Note: the PDK is modified. The flow below ran on IHP SG13G2 with a modified .lib file, in which the cells' delays, pin capacitances and power were randomly rescaled. The results are therefore not those of the original IHP SG13G2. The other PDK files (.lef, .gds, wire RC) are unchanged.

### config.mk
export PLATFORM = ihp-sg13g2
export DESIGN_NAME = alu_arbiter
export DESIGN_NICKNAME = d
export VERILOG_FILES = /design/src/rtl/alu_arbiter.sv
export SDC_FILE = /design/constraint.sdc
export NUM_CORES = 1
export LEC_CHECK = 0
export BUFFER_PORTS_ARGS = -buffer_cell sg13g2_buf_2
export CAP_MARGIN = 0
export CORE_ASPECT_RATIO = 1.75
export CORE_MARGIN = 22
export CORE_UTILIZATION = 40
export CTS_CLUSTER_DIAMETER = 100
export DETAILED_ROUTE_END_ITERATION = 7
export LIB_FILES = /design/modified/sg13g2_stdcell_typ_1p20V_25C.lib
export PLACE_DENSITY = 0.78
export RECOVER_POWER = 25
export SYNTH_ARGS = -nofsm -noshare
export SYNTH_HDL_FRONTEND = slang
export SYNTH_SLANG_ARGS = --single-unit
### constraint.sdc
create_clock -name clk -period 2.7 [get_ports clk]
set_input_delay 0.135 -clock clk [delete_from_list [all_inputs] [get_ports clk]]
set_output_delay 0.135 -clock clk [all_outputs]
set_load 0.03 [all_outputs]
### src/rtl/alu_arbiter.sv
// Round-robin arbiter sharing one combinational ALU between two valid/ready requesters.
// Operands are registered toward the ALU, its outputs captured, and the response held until accepted.
module alu_arbiter #(
    parameter int DATA_WIDTH = 32,
    parameter int CTRL_WIDTH = 4
) (
    input  logic                  clk,
    input  logic                  rst,

    input  logic                  req0_valid,
    output logic                  req0_ready,
    input  logic [DATA_WIDTH-1:0] req0_op1,
    input  logic [DATA_WIDTH-1:0] req0_op2,
    input  logic [CTRL_WIDTH-1:0] req0_ctrl,

    input  logic                  req1_valid,
    output logic                  req1_ready,
    input  logic [DATA_WIDTH-1:0] req1_op1,
    input  logic [DATA_WIDTH-1:0] req1_op2,
    input  logic [CTRL_WIDTH-1:0] req1_ctrl,

    output logic                  rsp0_valid,
    input  logic                  rsp0_ready,
    output logic                  rsp1_valid,
    input  logic                  rsp1_ready,
    output logic [DATA_WIDTH-1:0] rsp_result,
    output logic                  rsp_zero,

    output logic [DATA_WIDTH-1:0] alu_op1,
    output logic [DATA_WIDTH-1:0] alu_op2,
    output logic [CTRL_WIDTH-1:0] alu_ctrl,
    input  logic [DATA_WIDTH-1:0] alu_result,
    input  logic                  alu_zero,

    output logic                  busy
);

    // state | meaning
    // IDLE  | arbitrating; the winning requester sees ready
    // EXEC  | operands on the ALU for one cycle; result captured at its end
    // RESP  | response presented to the granted requester until taken
    typedef enum logic [1:0] {
        IDLE = 2'd0,
        EXEC = 2'd1,
        RESP = 2'd2
    } state_t;

    state_t state, state_nxt;
    logic   prio;
    logic   grant;
    logic   winner;
    logic   accept;
    logic   rsp_take;

    // With a single valid requester it wins outright; prio only breaks ties.
    always_comb begin
        winner = req1_valid;
        if (req0_valid && req1_valid) begin
            winner = prio;
        end
    end

    always_comb begin
        req0_ready = 1'b0;
        req1_ready = 1'b0;
        rsp0_valid = 1'b0;
        rsp1_valid = 1'b0;
        busy       = 1'b0;
        if (!rst) begin
            req0_ready = (state == IDLE) && req0_valid && !winner;
            req1_ready = (state == IDLE) && req1_valid &&  winner;
            rsp0_valid = (state == RESP) && !grant;
            rsp1_valid = (state == RESP) &&  grant;
            busy       = (state != IDLE);
        end
    end

    assign accept   = req0_ready || req1_ready;
    assign rsp_take = grant ? rsp1_ready : rsp0_ready;

    always_comb begin
        state_nxt = state;
        case (state)
            IDLE:    if (accept) state_nxt = EXEC;
            EXEC:    state_nxt = RESP;
            RESP:    if (rsp_take) state_nxt = IDLE;
            default: state_nxt = IDLE;
        endcase
    end

    always_ff @(posedge clk) begin
        if (rst) begin
            state      <= IDLE;
            prio       <= 1'b0;
            grant      <= 1'b0;
            alu_op1    <= '0;
            alu_op2    <= '0;
            alu_ctrl   <= '0;
            rsp_result <= '0;
            rsp_zero   <= 1'b0;
        end else begin
            state <= state_nxt;
            if (accept) begin
                alu_op1  <= winner ? req1_op1  : req0_op1;
                alu_op2  <= winner ? req1_op2  : req0_op2;
                alu_ctrl <= winner ? req1_ctrl : req0_ctrl;
                grant    <= winner;
                prio     <= ~winner;
            end
            if (state == EXEC) begin
                rsp_result <= alu_result;
                rsp_zero   <= alu_zero;
            end
        end
    end

endmodule

### ihp-sg13g2_excerpts/config.mk
# Some lines of ihp-sg13g2/config.mk
# A value set with ?= is a default, which the design's own settings replace.
export DONT_USE_CELLS += \
sg13g2_lgcp_1 \
sg13g2_sighold \
sg13g2_slgcp_1 \
sg13g2_dfrbp_2
export IO_PLACER_V ?= Metal2
export IO_PLACER_H ?= Metal3
export CORE_MARGIN ?= 17.5
export PLACE_DENSITY ?= 0.65
export MIN_ROUTING_LAYER    ?= Metal2
export MAX_ROUTING_LAYER    ?= Metal5
### ihp-sg13g2_excerpts/tech.lef
# Some lines of ihp-sg13g2/lef/sg13g2_tech.lef
LAYER Metal1
  TYPE ROUTING ;
  DIRECTION HORIZONTAL ;
  PITCH 0.42 ;
  WIDTH 0.16 ;
END Metal1
LAYER Metal2
  TYPE ROUTING ;
  DIRECTION VERTICAL ;
  PITCH 0.48 ;
  WIDTH 0.20 ;
END Metal2
LAYER Metal3
  TYPE ROUTING ;
  DIRECTION HORIZONTAL ;
  PITCH 0.42 ;
  WIDTH 0.20 ;
END Metal3
LAYER Metal4
  TYPE ROUTING ;
  DIRECTION VERTICAL ;
  PITCH 0.48 ;
  WIDTH 0.20 ;
END Metal4
LAYER Metal5
  TYPE ROUTING ;
  DIRECTION HORIZONTAL ;
  PITCH 0.42 ;
  WIDTH 0.20 ;
END Metal5
# Some lines of ihp-sg13g2/lef/sg13g2_stdcell.lef
SITE CoreSite
  CLASS CORE ;
  SIZE 0.48 BY 3.78 ;
END CoreSite
### ihp-sg13g2_excerpts/setRC.tcl
# Some lines of ihp-sg13g2/setRC.tcl
# kohm/um and pF/um, for estimates until the routed wires are extracted.
set_layer_rc -layer Metal2 -resistance 2.53519E-03 -capacitance 1.69121E-04
set_layer_rc -layer Metal3 -resistance 1.54329E-03 -capacitance 1.82832E-04
set_layer_rc -layer Metal4 -resistance 6.31424E-04 -capacitance 1.66454E-04
set_layer_rc -layer Metal5 -resistance 6.84051E-04 -capacitance 8.57431E-05
set_wire_rc -signal -resistance 2.07259E-03 -capacitance 1.73072E-04
set_wire_rc -clock -resistance 2.48603E-03 -capacitance 1.44812E-04
### ihp-sg13g2_excerpts/modified/cells.lib
/* modified .lib: these are not the original PDK's values */
/* Excerpt of the modified library that the flow read. It holds, for a selection of cell families,
   the type with the most instances after synthesis of run 1. It also covers part of the worst setup
   path after layout of run 1. Some of that path's arcs have their delay table, with only the index
   points near the path's slews and loads. The other tables are samples, cut to their first index
   points. Other cells, attributes and tables are omitted. */
/* /design/modified/sg13g2_stdcell_typ_1p20V_25C.lib (modified) */
library (sg13g2_stdcell_typ_1p20V_25C) {
  delay_model : table_lookup;
  capacitive_load_unit (1,pf);
  leakage_power_unit : "1pW";
  time_unit : "1ns";
  voltage_unit : "1V";
  nom_voltage : 1.2;
  power_lut_template (POWER_7x7ds1) {
    variable_1 : input_transition_time;
    variable_2 : total_output_net_capacitance;
  }
  lu_table_template (TIMING_DELAY_7x7ds1) {
    variable_1 : input_net_transition;
    variable_2 : total_output_net_capacitance;
  }
  power_lut_template (passive_POWER_7x1ds1) {
    variable_1 : input_transition_time;
  }
  cell (sg13g2_a21oi_1) {
    area : 9.072;
    cell_leakage_power : 194.611;
    pin (Y) {
      direction : "output";
      function : "!((A1*A2)+B1)";
      timing () {
        related_pin : "A1";
        timing_sense : negative_unate;
        timing_type : combinational;
        cell_rise (TIMING_DELAY_7x7ds1) {
          index_1 ("0.0186, 0.0966");
          index_2 ("0.001, 0.0234");
          values ( \
            "0.0820928, 0.31273", \
            "0.127134, 0.369533" \
          );
        }
      }
    }
    pin (A1) {
      direction : "input";
      capacitance : 0.00250155;
    }
    pin (A2) {
      direction : "input";
      capacitance : 0.00253108;
    }
    pin (B1) {
      direction : "input";
      capacitance : 0.00238898;
    }
  }
  cell (sg13g2_and4_1) {
    area : 14.5152;
    cell_leakage_power : 174.695;
    pin (X) {
      direction : "output";
      function : "(A*B*C*D)";
      timing () {
        related_pin : "A";
        timing_sense : positive_unate;
        timing_type : combinational;
        cell_rise (TIMING_DELAY_7x7ds1) {
          index_1 ("0.0186, 0.0966");
          index_2 ("0.001, 0.0234, 0.039");
          values ( \
            "0.163848, 0.283176, 0.348794", \
            "0.207158, 0.327475, 0.392976" \
          );
        }
      }
    }
    pin (A) {
      direction : "input";
      capacitance : 0.00239347;
    }
    pin (B) {
      direction : "input";
      capacitance : 0.00252075;
    }
    pin (C) {
      direction : "input";
      capacitance : 0.0025161;
    }
    pin (D) {
      direction : "input";
      capacitance : 0.00252414;
    }
  }
  cell (sg13g2_buf_1) {
    area : 7.2576;
    pin (X) {
      direction : "output";
      function : "A";
      timing () {
        related_pin : "A";
        timing_sense : positive_unate;
        timing_type : combinational;
        cell_rise (TIMING_DELAY_7x7ds1) {
          index_1 ("0.0966, 0.174");
          index_2 ("0.001, 0.0234, 0.039, 0.0648");
          values ( \
            "0.112015, 0.201458, 0.260381, 0.357332", \
            "0.140114, 0.230552, 0.289363, 0.386477" \
          );
        }
      }
    }
    pin (A) {
      direction : "input";
      capacitance : 0.00215022;
    }
  }
  cell (sg13g2_buf_2) {
    area : 9.072;
    cell_leakage_power : 212.408;
    pin (X) {
      direction : "output";
      function : "A";
      timing () {
        related_pin : "A";
        timing_sense : positive_unate;
        timing_type : combinational;
        cell_rise (TIMING_DELAY_7x7ds1) {
          index_1 ("0.0966, 0.174, 0.3294, 0.6408");
          index_2 ("0.001, 0.0468");
          values ( \
            "0.126236, 0.222376", \
            "0.15894, 0.257079", \
            "0.206269, 0.310118", \
            "0.271265, 0.388461" \
          );
        }
      }
    }
    pin (A) {
      direction : "input";
      capacitance : 0.0024883;
    }
  }
  cell (sg13g2_dfrbpq_1) {
    area : 48.9888;
    cell_leakage_power : 995.506;
    pin (Q) {
      direction : "output";
      function : "IQ";
      timing () {
        related_pin : "CLK";
        timing_sense : non_unate;
        timing_type : rising_edge;
        cell_fall (TIMING_DELAY_7x7ds1) {
          index_1 ("0.0186, 0.0966");
          index_2 ("0.0234, 0.039, 0.0648");
          values ( \
            "0.278127, 0.324162, 0.400142", \
            "0.328314, 0.374532, 0.450472" \
          );
        }
      }
    }
    pin (CLK) {
      direction : "input";
      capacitance : 0.00210496;
      internal_power () {
        rise_power (passive_POWER_7x1ds1) {
          index_1 ("0.0186, 0.0966");
          values ( \
            "0.0153551, 0.0148181" \
          );
        }
      }
    }
    pin (D) {
      direction : "input";
      capacitance : 0.00107891;
    }
    pin (RESET_B) {
      direction : "input";
      capacitance : 0.00386586;
    }
    ff (IQ,IQN) {
      clear : "RESET_B'";
      clocked_on : "CLK";
      next_state : "D";
    }
  }
  cell (sg13g2_dlygate4sd3_1) {
    area : 16.3296;
    pin (X) {
      direction : "output";
      function : "A";
      timing () {
        related_pin : "A";
        timing_sense : positive_unate;
        timing_type : combinational;
        cell_rise (TIMING_DELAY_7x7ds1) {
          index_1 ("0.0186, 0.0966, 0.174");
          index_2 ("0.001, 0.0234");
          values ( \
            "0.465819, 0.570989", \
            "0.520653, 0.625875", \
            "0.56116, 0.66627" \
          );
        }
      }
    }
    pin (A) {
      direction : "input";
      capacitance : 0.00142666;
    }
  }
  cell (sg13g2_inv_1) {
    area : 5.4432;
    cell_leakage_power : 105.845;
    pin (Y) {
      direction : "output";
      function : "!(A)";
      timing () {
        related_pin : "A";
        timing_sense : negative_unate;
        timing_type : combinational;
        cell_rise (TIMING_DELAY_7x7ds1) {
          index_1 ("0.0186, 0.0966, 0.174");
          index_2 ("0.001, 0.0234, 0.039");
          values ( \
            "0.0296132, 0.122252, 0.184517", \
            "0.0573601, 0.183426, 0.248172", \
            "0.0712214, 0.231883, 0.304181" \
          );
        }
      }
    }
    pin (A) {
      direction : "input";
      capacitance : 0.00226529;
    }
  }
  cell (sg13g2_mux2_1) {
    area : 18.144;
    cell_leakage_power : 283.29;
    pin (X) {
      direction : "output";
      function : "(!S*A0)+(S*A1)";
      timing () {
        related_pin : "A0";
        timing_sense : positive_unate;
        timing_type : combinational;
        cell_rise (TIMING_DELAY_7x7ds1) {
          index_1 ("0.0186, 0.0966, 0.174");
          index_2 ("0.001, 0.0234");
          values ( \
            "0.105757, 0.200291", \
            "0.153296, 0.248276", \
            "0.185647, 0.281822" \
          );
        }
      }
    }
    pin (A0) {
      direction : "input";
      capacitance : 0.00272494;
    }
    pin (A1) {
      direction : "input";
      capacitance : 0.00282692;
    }
    pin (S) {
      direction : "input";
      capacitance : 0.0049493;
    }
  }
  cell (sg13g2_nand3_1) {
    area : 9.072;
    pin (Y) {
      direction : "output";
      function : "!(A*B*C)";
      timing () {
        related_pin : "A";
        timing_sense : negative_unate;
        timing_type : combinational;
        cell_rise (TIMING_DELAY_7x7ds1) {
          index_1 ("0.0186, 0.0966, 0.174, 0.3294");
          index_2 ("0.001, 0.0234");
          values ( \
            "0.0286928, 0.100114", \
            "0.0552095, 0.148252", \
            "0.0683676, 0.186506", \
            "0.0856446, 0.246112" \
          );
        }
      }
    }
    pin (A) {
      direction : "input";
      capacitance : 0.00299496;
    }
    pin (B) {
      direction : "input";
      capacitance : 0.00312987;
    }
    pin (C) {
      direction : "input";
      capacitance : 0.00309834;
    }
  }
  cell (sg13g2_nand4_1) {
    area : 10.8864;
    cell_leakage_power : 111.718;
    pin (Y) {
      direction : "output";
      function : "!(A*B*C*D)";
      timing () {
        related_pin : "D";
        timing_sense : negative_unate;
        timing_type : combinational;
        cell_fall (TIMING_DELAY_7x7ds1) {
          index_1 ("0.0966, 0.174");
          index_2 ("0.001, 0.0234");
          values ( \
            "0.121849, 0.324783", \
            "0.14168, 0.351048" \
          );
        }
      }
      internal_power () {
        related_pin : "D";
        rise_power (POWER_7x7ds1) {
          index_1 ("0.0186, 0.0966, 0.174");
          index_2 ("0.001, 0.0234");
          values ( \
            "0.00255802, 0.00251693", \
            "0.00233641, 0.00242575", \
            "0.00236121, 0.00236474" \
          );
        }
      }
    }
    pin (A) {
      direction : "input";
      capacitance : 0.00298587;
    }
    pin (B) {
      direction : "input";
      capacitance : 0.00313075;
    }
    pin (C) {
      direction : "input";
      capacitance : 0.00315023;
    }
    pin (D) {
      direction : "input";
      capacitance : 0.00311931;
    }
  }
  cell (sg13g2_nor2b_1) {
    area : 9.072;
    cell_leakage_power : 298.291;
    pin (Y) {
      direction : "output";
      function : "!(A+!B_N)";
    }
    pin (A) {
      direction : "input";
      capacitance : 0.00219261;
    }
    pin (B_N) {
      direction : "input";
      capacitance : 0.00169945;
    }
  }
  cell (sg13g2_nor3_2) {
    area : 16.3296;
    pin (Y) {
      direction : "output";
      function : "!(A+B+C)";
      timing () {
        related_pin : "A";
        timing_sense : negative_unate;
        timing_type : combinational;
        cell_rise (TIMING_DELAY_7x7ds1) {
          index_1 ("0.0186, 0.0966, 0.174");
          index_2 ("0.0468, 0.078");
          values ( \
            "0.307455, 0.461248", \
            "0.338096, 0.492446", \
            "0.362441, 0.516836" \
          );
        }
      }
    }
    pin (A) {
      direction : "input";
      capacitance : 0.00431977;
    }
    pin (B) {
      direction : "input";
      capacitance : 0.00431385;
    }
    pin (C) {
      direction : "input";
      capacitance : 0.00417889;
    }
  }
  cell (sg13g2_o21ai_1) {
    area : 9.072;
    cell_leakage_power : 230.485;
    pin (Y) {
      direction : "output";
      function : "!((A1+A2)*B1)";
      timing () {
        related_pin : "A1";
        timing_sense : negative_unate;
        timing_type : combinational;
        cell_rise (TIMING_DELAY_7x7ds1) {
          index_1 ("0.0186, 0.0966, 0.174");
          index_2 ("0.001, 0.0234, 0.039");
          values ( \
            "0.0715204, 0.239281, 0.354153", \
            "0.102023, 0.273954, 0.389129", \
            "0.121856, 0.303629, 0.419225" \
          );
        }
      }
      internal_power () {
        related_pin : "B1";
        rise_power (POWER_7x7ds1) {
          index_1 ("0.0186, 0.0966");
          index_2 ("0.001, 0.0234");
          values ( \
            "0.00177792, 0.00231708", \
            "0.00161691, 0.00206929" \
          );
        }
      }
    }
    pin (A1) {
      direction : "input";
      capacitance : 0.00340527;
    }
    pin (A2) {
      direction : "input";
      capacitance : 0.00337401;
    }
    pin (B1) {
      direction : "input";
      capacitance : 0.00324173;
    }
  }
  cell (sg13g2_or2_1) {
    area : 9.072;
    cell_leakage_power : 234.386;
    pin (X) {
      direction : "output";
      function : "(A+B)";
      timing () {
        related_pin : "A";
        timing_sense : positive_unate;
        timing_type : combinational;
        cell_rise (TIMING_DELAY_7x7ds1) {
          index_1 ("0.0186, 0.0966");
          index_2 ("0.001, 0.0234");
          values ( \
            "0.0648217, 0.140692", \
            "0.10756, 0.184032" \
          );
        }
      }
    }
    pin (A) {
      direction : "input";
      capacitance : 0.00202437;
    }
    pin (B) {
      direction : "input";
      capacitance : 0.00188364;
    }
  }
  cell (sg13g2_tiehi) {
    area : 7.2576;
    cell_leakage_power : 74.9053;
    pin (L_HI) {
      direction : "output";
      function : "1";
    }
  }
}
# results with the modified .lib
# The excerpt's cells in the synthesized netlist of run 1
# synth_cell_usage
lib_cell,n,area_um2
nand4_1,136,1480.6
dfrbpq_1,105,5143.8
o21ai_1,70,635.0
nor2b_1,68,616.9
nand3_1,67,607.8
a21oi_1,35,317.5
buf_2,35,317.5
buf_1,23,166.9
inv_1,8,43.5
and4_1,2,29.0
mux2_1,1,18.1
nor3_2,1,16.3
or2_1,1,9.1
tiehi,1,7.3
other types (10),106,1286.4
all cells,659,10695.9

# Cell delays on the worst setup path of the routed design of run 1
# Loads are pin plus wire capacitance. Wire resistance can move a delay away from a plain table lookup.
# layout_path_start
kind,register to register
launch_clock_arrival_ns,0.4066
# layout_arcs
lib_cell,arc,edge_in_out,wire_delay_in_ns,input_slew_ns,load_pF,arc_delay_ns
dfrbpq_1,CLK to Q,rise to fall,0.0000,0.0419,0.0235,0.2932
nor3_2,A to Y,fall to rise,0.0002,0.1036,0.0588,0.3976
buf_2,A to X,rise to rise,0.0018,0.4362,0.0363,0.3116
buf_1,A to X,rise to rise,0.0008,0.1245,0.0238,0.2133
buf_2,A to X,rise to rise,0.0002,0.1397,0.0298,0.2055
nand4_1,D to Y,rise to fall,0.0003,0.0978,0.0068,0.1750
nand3_1,A to Y,fall to rise,0.0001,0.1457,0.0067,0.0912
dlygate4sd3_1,A to X,rise to rise,0.0001,0.0724,0.0041,0.5184
# layout_capture
t_arrival_ns,2.6158
t_required_ns,2.9428
path_slack_ns,0.3270

# results with the modified .lib
==> out/qor.csv, run 1 <==
metric,value,unit
status,"finished, violations left",
violations,max-fanout violations,
drtIter0Drc,473,
instances_no_fill,1272,
grt_pass1_wl,54000,um
yosysTopAreaCell,dfrbpq_1,
pwr-share-comb,17.2,%
grt.busiest_layer,Metal2,
clk_latency,0.42,ns
fin_nets,1442,
p_seq_share,58.0,%
grt-ovfl-total,0,
p_clk_share,24.9,%
worstPathMaxFanout,8,
htree_levels,4,
n_fill_cell,1254,
cts.sinks,105,
placed_cells,1084,
ys_ff_latch,105,
synthToLayoutAreaGrowth,60.0,%
via_per_inst,5.80,
synthMuxAreaShare,0.170,%
wl,36500,um
p_leak,991,nW
power.switching,0.000963,W
power_density,324,mW/mm2
ys_seq_area_share,48.1,%
tapcell.inserted,0,
metal2_usage,29.0,%
hp-class,in -> reg,
vias,7379,
grt_pass1_vias,7249,
rsz0062_at_grt,false,
fmax,421,MHz
post_drt_wl_per_cell,28.7,um
die_h,260,um
antenna_found_initial,0,
cts_buffer_depth,2,
synth-simple-area-share,31.3,%
cts_resized,0,
cp.arrival,2.62,ns
ys_top_cells_by_area,"dfrbpq_1 48%, nand4_1 14%, o21ai_1 5.9%",
core,0.0266,mm2
remaining_drc_errors,0,
peakVddDrop,6.68,mV
drive_gt1_share,19.8,%
ys_warn_count,1,
critPathKind,reg -> reg,
min_period,2.37,ns
multi_input_area,0.00433,mm2
clockRootBuffer,buf_8,
end_kind,register,
use_metal4,0.514,%
synth-compound-area-share,9.02,%
pre_cts_slack,0.780,ns
cts_buffers,17,
cts_tree,built,
io_pins,281,
antenna_cells,0,
setup_violations,0,
maxSlewViolCount,0,
synth_comb_area_leader,simple AND/OR/NAND/NOR gates,
netSwitchingFraction,17.4,%
grt_max_degree,17,
ys_types,24,
startpoint_type,register,
cts.clk_slew.worst_paths,0.04,ns
netlist.area_leader.share,48.1,%
synth-xor-area-share,0,%
ant_nets,0,
io_buffer_count,280,
synth_area,0.0107,mm2
start_util,40.2,%
grt_usage,11.1,%
slew-limit-headroom,80.3,%
drv_fanout,1,
period_share,87.9,%
finalHoldViolations,0,
netlist_instances,659,
use_metal3,16.3,%
rows,57,
skew,0.0165,ns
fin_ws,0.327,ns
final-seq-area,0.00514,mm2
first_pass_iters,5,
cap_violations,0,
setup_tns,0,ns
postSynthAreaPerCell,16.2,um2
die_area,0.0436,mm2
place_congestion,0.621,
die_x,168,um
dpl.hpwl,25700,um
internal_power,0.00458,W
required,2.94,ns
tightest_slew,0.493,ns
[cell usage after synthesis, drive strengths merged]
cell type / instances
a21o: 1
a21oi: 35
and2: 1
and3: 1
and4: 2
buf: 84
dfrbpq: 105
inv: 8
mux2: 1
nand2: 67
nand2b: 3
nand3: 67
nand4: 136
nor2: 5
nor2b: 68
nor3: 3
o21ai: 70
or2: 1
tiehi: 1
[timing repair]
item	in CTS	in global routing
setup buffers	0	0
setup endpoints to repair	0	0
hold buffers	158	6
endpoints found under the hold margin	97	5
[final timing paths]
path                startpoint     endpoint  slack [ns]  cells after the start
setup reg to reg      state[1]  alu_op1[14]        0.33                      7
hold reg to reg           prio         prio        0.43                      2
setup / recovery      state[1]  alu_op1[14]        0.33                      7
hold / removal    req1_op1[13]  alu_op1[13]        0.02                      3
[cells by family after synthesis]
group / count (synthesis)
flops: 105
mux: 1
other cells: 1
simple gates: 354
buf+inv: 92
compound gates: 106
[cells in the final DEF (no fill, tap or decap), drive strengths merged]
cell / n
nor3: 3
o21ai: 70
dlygate4sd3: 164
a21o: 1
dfrbpq: 105
mux2: 1
nand2: 67
nand2b: 3
a21oi: 35
nor2: 5
and3: 1
nand4: 136
or2: 1
nand3: 67
inv: 15
tiehi: 105
and2: 1
buf: 422
and4: 2
nor2b: 68
[final cells by class]
| class | instances | area share (%) |
|---|---|---|
| multi-input cells | 461 | 25.3 |
| tie cells | 105 | 4.45 |
| repair buffers | 569 | 35.3 |
| flip-flops and latches | 105 | 30.1 |
| inverters | 8 | 0.254 |
| clock buffers | 17 | 4.38 |
| clock inverters | 7 | 0.223 |
[registers in the layout, summed over array words and instances, names as in the netlist]
signal	cells
state	2
grant	1
alu_op1	32
alu_op2	32
rsp_result	32
alu_ctrl	4
rsp_zero	1
prio	1
[per-layer routing]
layer	part of all wire (%)	routed length (um)	vias up
Metal2	51	18700	3453
Metal4	6.2	2260	4
Metal1	-	-	3588
Metal5	0.033	12	-
Metal3	43	15600	334
[power by group through the flow]
stage | logic (W) | registers [W] | clock network (W)
finish | 0.000952 | 0.00321 | 0.00138
global route | 0.00101 | 0.00322 | 0.00147
CTS | 0.000932 | 0.00321 | 0.00140
detailed placement | 0.000733 | 0.00325 | 0
global placement | 0.000723 | 0.00325 | 0
floorplan | 0.000371 | 0.00337 | 0
[critical path, cell delays in order (launching register included)]
cell and delay (ns):
dfrbpq_1 0.29, nor3_2 0.40, buf_2 0.31, buf_1 0.21, buf_2 0.21, nand4_1 0.17, nand3_1 0.09, dlygate4sd3_1 0.52
[through the flow]
| step | cell area, um2 | util [%] | power, W | hold slack [ns] |
|---|---|---|---|---|
| final | 17100 | 64.4 | 0.00554 | 0.0209 |
| after global routing | 17100 | 64.4 | 0.00571 | 0.0211 |
| after CTS | 17100 | 64.4 | 0.00555 | 0.00154 |
| after detailed placement | 13700 | 51.7 | 0.00398 | 0.376 |
| after global placement | 13700 | 51.7 | 0.00397 | 0.372 |
| after floorplan | 11500 | - | 0.00374 | 0.277 |
Power figures use the tool's default switching activity.
==> inputs of run 2 (changes only) <==
CORE_ASPECT_RATIO = unset   (was 1.75)
# results with the modified .lib
==> run 2 against run 1 <==
  * The run still ends with max-fanout violations unresolved
  * Maximum frequency grew 6.3%
  * Die area down 1.3%
  * Wire length is 0.41% higher
  * Critical path depth unchanged
  * Count of clock-buffer cells in the layout unchanged
  * Critical path type unchanged
  * Worst hold slack worse by 0.0097 ns
  * First-iteration DRC count up 32%
  * Cell count down 0.94%
  * Flip-flop and latch count stayed put
  * Via count fell by 0.85%
  * Cell area fell by 0.77%
==> out/qor.csv, run 2 (synthesis gave the netlist of run 1 again) <==
metric,value,unit
start_util,40.3,%
cts_setup_buffers,0,
status,"finished, violations left",
postCtsHoldBufs,158,
layout_common_cells,"229 x buf_2, 168 x buf_1, 160 x dlygate4sd3_1",
cts.clk_slew.worst_paths,0.04,ns
tightest_slew,0.353,ns
die_x,208,um
min_period,2.23,ns
htree_levels,4,
clockRootBuffer,buf_8,
power_density,325,mW/mm2
largestRegisters,"alu_op1: 32 flops, alu_op2: 32 flops, rsp_result: 32 flops",
violations,max-fanout violations,
grt_pass1_wl,53900,um
grt_usage,11.2,%
crit_slowest_cell,dlygate4sd3_1,
skew,0.00572,ns
p_seq_share,58.2,%
setup_tns,0,ns
ant_nets,0,
die_area,0.0431,mm2
maxSlewViolCount,0,
tapcell.inserted,0,
cap_violations,0,
first_pass_iters,4,
min_from,req1_op1[15],
cp.arrival,2.48,ns
cts_buffers,17,
antenna_found_initial,0,
required,2.95,ns
power.switching,0.000945,W
io_buffer_count,280,
remaining_drc_errors,0,
cts.sinks,105,
end_kind,register,
p_clk_share,24.7,%
grt_max_degree,17,
rsz0062_at_grt,false,
post_drt_wl_per_cell,29.1,um
grt-ovfl-total,0,
internal_power,0.00457,W
antenna_cells,0,
crit_chain,nor3_2 > buf_1 > buf_1 > buf_1 > nand4_1 > nand3_1 > dlygate4sd3_1,
place_congestion,0.619,
whs,0.0113,ns
peakVddDrop,2.84,mV
final_common_cell,buf_2,
critical_path.startpoint,state[1],
cts_buffer_depth,2,
rr_startpoint,state[1],
slew-limit-headroom,85.9,%
pwr-share-comb,17.1,%
startpoint_type,register,
netSwitchingFraction,17.1,%
core,0.0265,mm2
p_leak,982,nW
setup_violations,0,
drtIter0Drc,626,
via_per_inst,5.81,
finalHoldViolations,0,
drv_fanout,1,
vias,7316,
clk_latency,0.41,ns
critPathKind,reg -> reg,
drive_gt1_share,19.6,%
die_h,208,um
period_share,82.7,%
grt_pass1_vias,7264,
synthToLayoutAreaGrowth,58.7,%
cts_tree,built,
fmax,448,MHz
wl,36600,um
fin_nets,1430,
worstPathMaxFanout,8,
cts_resized,0,
crit_top_cell,buf_1,
dpl.hpwl,26000,um
hp-class,in -> reg,
io_pins,281,
max_stage_delay,0.52,ns
rows,43,
## run 2: power groups by stage
stage	logic, W	clock network [W]	registers [W]
floorplan	0.000371	0	0.00337
global placement	0.000724	0	0.00324
detailed placement	0.000729	0	0.00325
CTS	0.000928	0.00139	0.00321
global route	0.00101	0.00145	0.00322
finish	0.000943	0.00136	0.00321
## run 2: critical path: cells and delay by family, from the launching register on
family,cells,cell delay (ns)
and+or+nand+nor,3,0.52
DFF,1,0.29
buffers and inverters,4,1.26
## run 2: worst paths after layout
path	to	slack, ns	depth (start not counted)
setup / recovery	alu_op2[20]	0.47	7
hold / removal	alu_op1[15]	0.01	3
setup reg to reg	alu_op2[20]	0.47	7
hold reg to reg	rsp_result[12]	0.43	2
## run 2: cell type report
class / instances / area, um2
Fill cell: 1315 / 9550
Multi-Input combinational cell: 461 / 4330
Clock buffer: 17 / 749
Tie cell: 105 / 762
Sequential cell: 105 / 5140
Clock inverter: 7 / 38.1
Inverter: 8 / 43.5
Timing Repair Buffer: 557 / 5910
## run 2: through the flow
stage / area [um2] / utilization [%] / power (W) / instances / setup WS, ns
after floorplan: 11500 / - / 0.00374 / 763 / 1.51
after global placement: 13700 / 51.5 / 0.00397 / 1076 / 0.915
after detailed placement: 13700 / 51.5 / 0.00398 / 1076 / 0.938
after CTS: 17000 / 64.2 / 0.00552 / 1258 / 0.514
after global routing: 17000 / 64.0 / 0.00568 / 1260 / 0.344
final: 17000 / 64.0 / 0.00552 / 1260 / 0.468
## run 2: layer usage
| layer | share of wire, % | track usage, % | wire [um] | vias up |
|---|---|---|---|---|
| Metal3 | 42 | 16.8 | 15600 | 395 |
| Metal4 | 7.3 | 1.03 | 2680 | 4 |
| Metal2 | 50 | 28.6 | 18400 | 3367 |
| Metal1 | - | - | - | 3550 |
| Metal5 | 0.033 | 0 | 12 | - |
==> inputs of run 3 (changes only) <==
ABC_AREA = 1   (was unset)
PLACE_DENSITY = 0.79   (was 0.78)
clock period = 1.9 ns   (was 2.7 ns; I/O delays follow)
# results with the modified .lib
==> run 3 against run 2 <==
  * The flow still finishes with violations (max-fanout violations)
  * Worst setup slack got worse by 0.32 ns
  * Critical path depth fell by 1
  * Global-route usage fell by 2.7 points
  * Wire length fell by 13%
  * Clock power rose by 43%
  * Die area rose by 14%
  * Largest cell class is now multi-input gates
==> out/qor.csv, run 3 <==
metric,value,unit
clk_latency,0.41,ns
worst_hold_path.endpoint,alu_op1[29],
violations,max-fanout violations,
final_area,0.0170,mm2
cts_buffer_depth,2,
ys_types,19,
reg2reg_slack,0.22,ns
route.metal3.wl,13100,um
grt_pass1_vias,6899,
post_drt_wl_per_cell,22.8,um
rr_startpoint,state[0],
synth_common_cells,"176 x inv_1, 137 x nor3_1, 135 x nor2_2, 105 x dfrbpq_1, 78 x nor2_1",
end_kind,primary output,
io_buffer_count,280,
via_per_inst,4.81,
cp.arrival,1.66,ns
layout_common_cells,"241 x buf_2, 183 x inv_1, 137 x nor3_1",
n_fill_cell,1833,
ys_top_cells_by_area,"dfrbpq_1 41%, nor2_2 12%, nor3_1 9.9%",
synth_area,0.0126,mm2
finalHoldViolations,0,
fin_nets,1562,
reg2reg_depth,7,
wl_metal2,17500,um
io_pins,281,
holdPathStages,5,
period_share,92.3,%
min_from,req0_op1[29],
ys_ff_latch,105,
cts_buffers,17,
slew-limit-headroom,88.7,%
setup_tns,0,ns
start_util,40.8,%
skew,0.00351,ns
postSynthAreaPerCell,13.8,um2
multi_input_area,0.00544,mm2
core,0.0308,mm2
fmax,570,MHz
synth_ff_type,dfrbpq_1,
cap_violations,0,
ys_seq_area_share,40.9,%
netlist_instances,912,
ys_warn_count,1,
drive_gt1_share,33.5,%
worstPathMaxFanout,8,
vias,6700,
netSwitchingFraction,17.0,%
grt_usage,8.55,%
startpoint_type,register,
tapcell.inserted,0,
cts.clk_slew.worst_paths,0.04,ns
drtIter0Drc,276,
required,1.80,ns
power.switching,0.00131,W
remaining_drc_errors,0,
dpl.hpwl,26100,um
dpl_cell_area,0.0156,mm2
min_period,1.75,ns
die_area,0.0490,mm2
antenna_cells,0,
cts.sinks,105,
largestRegisters,"alu_op1: 32 flops, alu_op2: 32 flops, rsp_result: 32 flops",
htree_levels,4,
clockRootBuffer,buf_8,
maxSlewViolCount,0,
die_x,221,um
antenna_found_initial,0,
p_leak,1330,nW
first_pass_iters,4,
power_density,455,mW/mm2
die_h,221,um
cts_tree,built,
netlist.area_leader.share,40.9,%
rsz0062_at_grt,false,
dr_wl_metal4,1250,um
p_seq_share,58.9,%
r2r_end,prio,
rows,46,
p_clk_share,25.3,%
critPathKind,reg -> out,
pwr-share-comb,15.8,%
grt_pass1_wl,47100,um
wl,31800,um
tightest_slew,0.283,ns
grt_max_degree,17,
grt-ovfl-total,0,
ant_nets,0,
setup_violations,0,
hp-class,in -> reg,
final_common_cell,buf_2,
place_congestion,0.577,
internal_power,0.00639,W
drv_fanout,1,
yosysMostFrequentCell,inv_1,
final-seq-area,0.00514,mm2
status,"finished, violations left",
synthToLayoutAreaGrowth,34.9,%
yosysTopAreaCell,dfrbpq_1,
peakVddDrop,7.24,mV
run 3: changes by cell type after synthesis, moves of 65 or more:
| cell | change |
|---|---|
| inv_1 | +168 |
| nand3_1 | -67 |
| nand4_1 | -136 |
| nor2_1 | +73 |
| nor2_2 | +135 |
| nor2b_2 | +65 |
| nor3_1 | +135 |
run 3: metrics by stage:
| step | setup slack, ns | utilization [%] | power [W] | hold WS [ns] | cells |
|---|---|---|---|---|---|
| global placement | 0.363 | 50.6 | 0.00575 | 0.324 | 1327 |
| detailed placement | 0.316 | 50.6 | 0.00577 | 0.323 | 1327 |
| floorplan | 0.719 | - | 0.00543 | 0.164 | 1016 |
| CTS | 0.0166 | 55.3 | 0.00778 | 0.0160 | 1390 |
| finish | 0.147 | 55.1 | 0.00771 | 0.0561 | 1392 |
| global route | 0.0291 | 55.1 | 0.00797 | 0.0363 | 1392 |
run 3: layout make-up:
class                           count  area share (%)
Clock buffer                       17            4.42
Clock inverter                      7           0.225
Multi-Input combinational cell    563            32.1
Sequential cell                   105            30.3
Inverter                          179            5.80
Tie cell                          105            4.49
Timing Repair Buffer              416            22.7
run 3: how the worst max path moves through the flow:
stage | startpoint | endpoint | cells after the start
after floorplan | prio | req0_ready | 9
after global placement | prio | alu_op1[29] | 9
after detailed placement | rst | rsp_result[17] | 8
after CTS | state[0] | req1_ready | 6
after global routing | state[0] | req1_ready | 6
final | state[0] | req1_ready | 6
run 3: cells by family after synthesis:
family	Yosys count	synth area share (%)
other cells	1	0.0577
simple gates	494	38.3
flops	105	40.9
compound gates	69	4.98
buf+inv	243	15.8
run 3: metal layers:
| layer | vias to the layer above | global-route usage, % | share of wire (%) |
|---|---|---|---|
| Metal1 | 3671 | - | - |
| Metal4 | 0 | 0.520 | 3.9 |
| Metal5 | - | 0 | 0 |
| Metal2 | 2886 | 22.2 | 55 |
| Metal3 | 143 | 12.6 | 41 |
run 3: critical path, cell delays in order (launching register included):
cell      delay [ns]
dfrbpq_1        0.26
nor2_2          0.08
nand2_2         0.09
nor2_2          0.16
buf_2           0.22
buf_2           0.22
buf_2           0.21
run 3: power groups by stage:
stage / clock network, W / registers (W) / logic, W
floorplan: 0 / 0.00475 / 0.000683
global placement: 0 / 0.00458 / 0.00116
detailed placement: 0 / 0.00459 / 0.00118
CTS: 0.00200 / 0.00454 / 0.00124
global route: 0.00208 / 0.00455 / 0.00134
finish: 0.00195 / 0.00454 / 0.00122
run 3: repair_timing:
| action | 4_1_cts | 5_1_grt |
|---|---|---|
| endpoints found under the hold margin | 38 | 0 |
| setup buffers | 0 | 2 |
| endpoints found under the setup margin | 1 | 2 |
| hold buffers | 39 | 0 |
| gates resized for setup | 1 | 2 |
| pin swaps | 0 | 1 |
